--- config.mk ---
export PLATFORM = asap7
export DESIGN_NAME = cluster_cmd_arbiter
export DESIGN_NICKNAME = d
export VERILOG_FILES = /design/src/rtl/pspin_cfg_pkg.sv /design/src/rtl/cmd_credit_counter.sv /design/src/rtl/cluster_cmd_arbiter.sv
export SDC_FILE = /design/constraint.sdc
export NUM_CORES = 2
export LEC_CHECK = 0
export ABC_AREA = 1
export BUFFER_PORTS_ARGS = -buffer_cell BUFx2_ASAP7_75t_R
export CAP_MARGIN = 20
export CORE_AREA = 0.8 0.8 58.6 58.8
export CORNER = TC
export DETAILED_ROUTE_END_ITERATION = 8
export DIE_AREA = 0 0 59.4 59.6
export GPL_ROUTABILITY_DRIVEN = 0
export MAX_ROUTING_LAYER = M5
export PLACE_DENSITY = 0.35
export SKIP_LAST_GASP = 1
export SLEW_MARGIN = 10
export SYNTH_ARGS = -nofsm -noshare
export SYNTH_HDL_FRONTEND = slang
export SYNTH_HIERARCHICAL = 1
export SYNTH_MINIMUM_KEEP_SIZE = 0
export SYNTH_SLANG_ARGS = --single-unit
--- constraint.sdc ---
# times in ps, capacitances in fF
create_clock -name clk_i -period 630 [get_ports clk_i]
set_clock_uncertainty 15 [all_clocks]
set_input_delay 63 -clock clk_i [delete_from_list [all_inputs] [get_ports clk_i]]
set_output_delay 63 -clock clk_i [all_outputs]
set_load 5 [all_outputs]
--- src/rtl/pspin_cfg_pkg.sv ---
// -----------------------------------------------------------------------------
// pspin_cfg_pkg
//   Shared configuration and command/response types for HPU-issued commands.
//   Contents:
//     - sizing constants (clusters, cores, per-core command credits)
//     - command interface ids (HostDirect, NIC outbound, EDMA)
//     - pspin_cmd_id_t      : {cluster_id, core_id, local_id}
//     - pspin_cmd_t         : {intf_id, cmd_id, descr}
//     - pspin_cmd_resp_t    : {cmd_id, imm_data}
//     - cmd_credit_t        : per-core in-flight counter (0 .. NUM_HPU_CMDS)
// -----------------------------------------------------------------------------
package pspin_cfg_pkg;

    localparam int NUM_CLUSTERS = 4;
    localparam int NUM_CORES    = 8;
    localparam int NUM_HPU_CMDS = 4;    // power of 2, >= 1

    localparam int CMD_HOSTDIRECT_ID   = 0;
    localparam int CMD_NIC_OUTBOUND_ID = 1;
    localparam int CMD_EDMA_ID         = 2;

    localparam int CLUSTER_ID_W   = (NUM_CLUSTERS > 1) ? $clog2(NUM_CLUSTERS) : 1;
    localparam int CORE_ID_W      = (NUM_CORES > 1) ? $clog2(NUM_CORES) : 1;
    localparam int CMD_LOCAL_ID_W = (NUM_HPU_CMDS > 1) ? $clog2(NUM_HPU_CMDS) : 1;
    localparam int CMD_INTF_ID_W  = 2;
    localparam int CMD_DESCR_W    = 64;
    localparam int IMM_DATA_W     = 512;

    typedef logic [CMD_INTF_ID_W-1:0] pspin_cmd_intf_id_t;

    typedef struct packed {
        logic [CLUSTER_ID_W-1:0]   cluster_id;
        logic [CORE_ID_W-1:0]      core_id;
        logic [CMD_LOCAL_ID_W-1:0] local_id;
    } pspin_cmd_id_t;

    typedef struct packed {
        pspin_cmd_intf_id_t       intf_id;
        pspin_cmd_id_t            cmd_id;
        logic [CMD_DESCR_W-1:0]   descr;
    } pspin_cmd_t;

    typedef struct packed {
        pspin_cmd_id_t           cmd_id;
        logic [IMM_DATA_W-1:0]   imm_data;
    } pspin_cmd_resp_t;

    typedef logic [$clog2(NUM_HPU_CMDS+1)-1:0] cmd_credit_t;

    localparam cmd_credit_t CREDIT_MAX = cmd_credit_t'(NUM_HPU_CMDS);

endpackage

--- src/rtl/cmd_credit_counter.sv ---
// -----------------------------------------------------------------------------
// cmd_credit_counter
//   In-flight command counter for one core. Counts up on an accepted command,
//   down on its completion; simultaneous inc/dec leaves the count unchanged.
//   A completion seen while the count is 0 is ignored and flagged.
//   Ports:
//     clk_i, rst_ni  clock, async active-low reset
//     inc_i          command accepted for this core
//     dec_i          completion addressed to this core
//     count_o        current in-flight count (0 .. NUM_HPU_CMDS)
//     underflow_o    completion arrived with nothing in flight (combinational)
// -----------------------------------------------------------------------------
module cmd_credit_counter
    import pspin_cfg_pkg::*;
(
    input  logic        clk_i,
    input  logic        rst_ni,
    input  logic        inc_i,
    input  logic        dec_i,
    output cmd_credit_t count_o,
    output logic        underflow_o
);

    cmd_credit_t count_q, count_d;
    logic        dec_ok;

    assign dec_ok      = dec_i && (count_q != '0);
    assign underflow_o = dec_i && (count_q == '0);
    assign count_o     = count_q;

    // NOTE: every signal written here gets a default first, so no latch is inferred.
    always_comb begin
        count_d = count_q;
        if (inc_i && !dec_ok) begin
            if (count_q != CREDIT_MAX) begin
                count_d = count_q + cmd_credit_t'(1);
            end
        end else if (dec_ok && !inc_i) begin
            count_d = count_q - cmd_credit_t'(1);
        end
    end

    // NOTE: state is updated with non-blocking assignments so every flop samples pre-edge values.
    always_ff @(posedge clk_i or negedge rst_ni) begin
        if (!rst_ni) begin
            count_q <= '0;
        end else begin
            count_q <= count_d;
        end
    end

endmodule

--- src/rtl/cluster_cmd_arbiter.sv ---
// -----------------------------------------------------------------------------
// cluster_cmd_arbiter
//   Round-robin arbiter and credit tracker for the cluster's HPU commands.
//   One registered output slot is shared by all targets; the granted command
//   is steered by intf_id. Each core may have NUM_HPU_CMDS commands in flight.
//   Completions are registered and returned to the issuing core.
//   Ports:
//     core_valid_i/core_ready_o/core_cmd_i   per-core command handshake
//     intf_valid_o/intf_ready_i/intf_cmd_o   one-hot target handshake, shared cmd
//     resp_valid_i/resp_i                    completion from the cmd unit
//     core_resp_valid_o/core_resp_o          one-hot completion to the core
//     outstanding_o                          per-core in-flight count
//     err_o                                  sticky: bad intf_id or credit underflow
// -----------------------------------------------------------------------------
module cluster_cmd_arbiter
    import pspin_cfg_pkg::*;
#(
    parameter int NUM_CORES          = pspin_cfg_pkg::NUM_CORES,
    parameter int NUM_CMD_INTERFACES = 3,
    parameter int CLUSTER_ID         = 0
) (
    input  logic                          clk_i,
    input  logic                          rst_ni,
    input  logic [NUM_CORES-1:0]          core_valid_i,
    output logic [NUM_CORES-1:0]          core_ready_o,
    input  pspin_cmd_t                    core_cmd_i [NUM_CORES],
    output logic [NUM_CMD_INTERFACES-1:0] intf_valid_o,
    input  logic [NUM_CMD_INTERFACES-1:0] intf_ready_i,
    output pspin_cmd_t                    intf_cmd_o,
    input  logic                          resp_valid_i,
    input  pspin_cmd_resp_t               resp_i,
    output logic [NUM_CORES-1:0]          core_resp_valid_o,
    output pspin_cmd_resp_t               core_resp_o,
    output cmd_credit_t                   outstanding_o [NUM_CORES],
    output logic                          err_o
);

    localparam int PTR_W = (NUM_CORES > 1) ? $clog2(NUM_CORES) : 1;

    // The slot's one-hot target vector doubles as its valid bit.
    logic [NUM_CMD_INTERFACES-1:0] slot_onehot_q, slot_onehot_d;
    pspin_cmd_t                    slot_cmd_q, slot_cmd_d;
    logic [PTR_W-1:0]              ptr_q, ptr_d;
    logic                          err_q, err_d;
    logic [NUM_CORES-1:0]          resp_valid_q;
    pspin_cmd_resp_t               resp_q, resp_d;

    logic                 resp_for_cluster;
    logic [NUM_CORES-1:0] resp_hit, eligible, grant, inc, underflow;
    logic                 slot_drain, slot_free, found, sel_intf_ok;
    logic [PTR_W-1:0]     sel;
    pspin_cmd_t           sel_cmd;

    assign resp_for_cluster = resp_valid_i &&
                              (resp_i.cmd_id.cluster_id == CLUSTER_ID_W'(CLUSTER_ID));

    for (genvar i = 0; i < NUM_CORES; i++) begin : g_core
        assign resp_hit[i] = resp_for_cluster && (resp_i.cmd_id.core_id == CORE_ID_W'(i));
        // A completion in the same cycle frees the credit the new command needs.
        assign eligible[i] = core_valid_i[i] && ((outstanding_o[i] < CREDIT_MAX) || resp_hit[i]);

        cmd_credit_counter u_credit (
            .clk_i       (clk_i),
            .rst_ni      (rst_ni),
            .inc_i       (inc[i]),
            .dec_i       (resp_hit[i]),
            .count_o     (outstanding_o[i]),
            .underflow_o (underflow[i])
        );
    end

    assign slot_drain = |(slot_onehot_q & intf_ready_i);
    assign slot_free  = (slot_onehot_q == '0) || slot_drain;

    // Round-robin search starting at ptr_q; the first eligible core wins.
    always_comb begin
        found = 1'b0;
        sel   = '0;
        if (slot_free && rst_ni) begin
            for (int k = 0; k < NUM_CORES; k++) begin
                if (!found && eligible[(int'(ptr_q) + k) % NUM_CORES]) begin
                    found = 1'b1;
                    sel   = PTR_W'((int'(ptr_q) + k) % NUM_CORES);
                end
            end
        end
    end

    assign sel_cmd     = core_cmd_i[sel];
    assign sel_intf_ok = int'(sel_cmd.intf_id) < NUM_CMD_INTERFACES;
    assign grant       = found ? (NUM_CORES'(1) << sel) : '0;
    assign inc         = grant & {NUM_CORES{sel_intf_ok}};

    always_comb begin
        slot_onehot_d = slot_drain ? '0 : slot_onehot_q;
        slot_cmd_d    = slot_cmd_q;
        ptr_d         = ptr_q;
        err_d         = err_q | (|underflow);
        resp_d        = resp_for_cluster ? resp_i : resp_q;
        if (found) begin
            ptr_d = (sel == PTR_W'(NUM_CORES - 1)) ? '0 : sel + PTR_W'(1);
            if (sel_intf_ok) begin
                slot_onehot_d = NUM_CMD_INTERFACES'(1) << sel_cmd.intf_id;
                slot_cmd_d    = sel_cmd;
            end else begin
                // Unroutable command: consumed and dropped without a credit.
                err_d = 1'b1;
            end
        end
    end

    always_ff @(posedge clk_i or negedge rst_ni) begin
        if (!rst_ni) begin
            slot_onehot_q <= '0;
            slot_cmd_q    <= '0;
            ptr_q         <= '0;
            err_q         <= 1'b0;
            resp_valid_q  <= '0;
            resp_q        <= '0;
        end else begin
            slot_onehot_q <= slot_onehot_d;
            slot_cmd_q    <= slot_cmd_d;
            ptr_q         <= ptr_d;
            err_q         <= err_d;
            resp_valid_q  <= resp_hit;
            resp_q        <= resp_d;
        end
    end

    assign core_ready_o      = grant;
    assign intf_valid_o      = slot_onehot_q;
    assign intf_cmd_o        = slot_cmd_q;
    assign core_resp_valid_o = resp_valid_q;
    assign core_resp_o       = resp_q;
    assign err_o             = err_q;

endmodule

==> impl_metrics.env <==
export IMPL_cts_tree="built"
export IMPL_drtIter0Drc=894
export IMPL_worst_path_largest_cell_delay_ps=60
export IMPL_synth_seq_cells=631
export IMPL_grt_pass1_vias=52000
export IMPL_die_w_um=59.4
export IMPL_core_sq_um=3340
export IMPL_setup_ws_ps=-14.5
export IMPL_hold_depth=7
export IMPL_vias=56900
export IMPL_post_dp_hpwl_mm=27.0
export IMPL_synth_warnings=40
export IMPL_port_buffers=1752
export IMPL_cp_max_fo=7
export IMPL_ys_seq_area_frac=0.428
export IMPL_ios=1753
export IMPL_startpoint_type="flip-flop"
export IMPL_syn_inst=4372
export IMPL_power_density_nw_per_um2=9830
export IMPL_cts_clk_slew_worst_paths_ps=16
export IMPL_maxCapViolCount=0
export IMPL_cts_num_sinks=631
export IMPL_p_sw_w=0.00405
export IMPL_rsz0062_at_grt="yes"
export IMPL_layout_nets=9528
export IMPL_clkPwrFrac=0.147
export IMPL_synth_common_cells="INVx1 (656), NOR2x1 (644), DFFASRHQNx1 (631), AO21x1 (524), AND2x2 (462)"
export IMPL_hold_viol=0
export IMPL_grt_overflow=0
export IMPL_drt_pre_antenna_iters=5
export IMPL_critPathSlowestCell="DFFASRHQNx1"
export IMPL_placementRows=214
export IMPL_switching_share=0.457
export IMPL_pwr_share_comb=0.675
export IMPL_route_detailed_drc=0
export IMPL_p_leak_nw=707
export IMPL_synthTopCellsByArea="DFFASRHQNx1 (43%), NOR2x1 (10%), AO21x1 (8.2%)"
export IMPL_vias_per_cell=6.27
export IMPL_fp_dieH_um=59.6
export IMPL_finalCriticalPeriod_ps=644
export IMPL_violations="setup timing"
export IMPL_fmax_mhz=1550
export IMPL_yosysMostFrequentCell="INVx1"
export IMPL_p_total_w=0.00885
export IMPL_synth_area_sq_um=559
export IMPL_cp_common_cell="AOI21x1"
export IMPL_ant_nets=0
export IMPL_status="complete, but fails checks"
export IMPL_hp_class="primary input to flip-flop"
export IMPL_slew_violations=0
export IMPL_clk_path_buf_depth=3
export IMPL_relSlewSlack=0.0848
export IMPL_syn_mean_instance_area_sq_um=0.128
export IMPL_initial_core_util=0.168
export IMPL_crit_type="flip-flop to flip-flop"
export IMPL_dieArea_sq_um=3540
export IMPL_clock_latency_ps=100
export IMPL_synth_async_reset_ratio=1.00
export IMPL_htree_levels=2
export IMPL_wl_per_cell_um=3.53
export IMPL_grt_max_degree=137
export IMPL_diodes=0
export IMPL_tightest_slew_ps=293
export IMPL_cts_root_buf="BUFx16f"
export IMPL_area_growth_syn_to_layout_pct=60.9
export IMPL_hold_worst_slack_ps=7.46
export IMPL_finalWirelength_mm=32.1
export IMPL_synth_cell_type_count=37
export IMPL_layout_drive_gt1_share=0.533
export IMPL_cts_buffers=44
export IMPL_grt_use_total=0.135
export IMPL_setup_viol=52
export IMPL_post_route_util=0.270
export IMPL_internal_power_w=0.00480
export IMPL_period_share=1.02
export IMPL_critPathRequiredTime_ps=688
export IMPL_ir_worst_vdd_mv=4.64
export IMPL_seq_power_share=0.178
export IMPL_r2r_cells=25
export IMPL_synth_area_leader_cell="DFFASRHQNx1"
export IMPL_grt_pass1_wl_mm=42.1
export IMPL_synth_top_area_share=0.428
export IMPL_cp_arrival_ps=703
export IMPL_ys_flop_type="DFFASRHQNx1"
export IMPL_worstSetupEndpointType="flip-flop"
==> power by group through the flow <==
stage | Clock, W | Combinational, W | Sequential, W
5_1_grt | 0.00136 | 0.00626 | 0.00159
3_3_place_gp | 0 | 0.00512 | 0.00160
4_1_cts | 0.00132 | 0.00560 | 0.00158
2_1_floorplan | 0 | 0.00370 | 0.00157
3_5_place_dp | 0 | 0.00512 | 0.00160
6_report | 0.00130 | 0.00598 | 0.00157
==> layout make-up <==
cell class	instances	area, sq um
clock buffers	60	21.2
clock inverters	19	4.21
fillers	16800	2440
inverters	686	31.1
multi-input cells	2775	271
flip-flops and latches	631	239
well taps	644	18.8
tie cells	631	27.6
repair buffers	3642	287
==> routing by layer <==
metal  track usage  up-vias  wire [um]
M2           0.206    31400      10900
M6               -        0          0
M5          0.0371        0       2040
M7               -        -          0
M3           0.212     3584      15200
M4          0.0545      948       3870
M1               -    21000          -
==> state kept, by name (all words and copies together), names as in the netlist <==
register / cells
core_resp_o: 519
intf_cmd_o: 73
g_core.u_credit/count_o: 24
core_resp_valid_o: 8
intf_valid_o: 3
ptr_q: 3
err_o: 1
==> layout by cell type, fill, tap and decap left out, types with 229 or more instances in the layout <==
cell type	count
NAND2x1	277
OAI21x1	229
BUFx2	3295
AO21x1	524
NOR2x1	638
DFFASRHQNx1	631
AOI21x1	292
INVx1	642
AND2x2	445
TIEHIx1	631
==> worst max-delay path, delay by kind of cell (launching register included) <==
kind / cells / cell delay, ps
compound gates: 7 / 121
xor+xnor: 2 / 70
buf+inv: 6 / 130
flops: 1 / 60
simple gates: 10 / 212
==> per-stage QoR <==
step	instance area [sq um]	setup TNS [ps]	setup slack, ps	cells
finish	900	-305	-14.5	9088
detailed placement	740	-5508	-67.9	7360
CTS	881	-308	-22.1	8970
global placement	740	-5550	-68.9	7360
floorplan	588	-196	-11.3	4994
global route	900	-2859	-39.0	9088
==> logic make-up after synthesis <==
family	share of synthesized area
compound gates	0.233
xor+xnor	0.00594
flops	0.428
buf+inv	0.0925
simple gates	0.241
other cells	0.000704
==> worst paths after layout <==
kind                                  start                             to  slack (ps)
max                                ptr_q[0]  g_core[4].u_credit/count_o[0]         -14
min                         core_cmd_i[476]                 intf_cmd_o[38]           7
max reg2reg                        ptr_q[0]  g_core[4].u_credit/count_o[0]         -14
min reg2reg                core_resp_o[518]               core_resp_o[518]          45
max in group asynchronous            rst_ni               core_resp_o[112]         244
min in group asynchronous            rst_ni               core_resp_o[517]          17
==> repair_timing <==
action,4_1_cts,5_1_grt
endpoints found under the setup margin,87,107
cloned,4,23
setup buffers,32,45
pin swaps,69,52
hold buffers,1497,50
endpoints found under the hold margin,721,74
gates resized for setup,79,153
(Power assumes the default switching activity.)
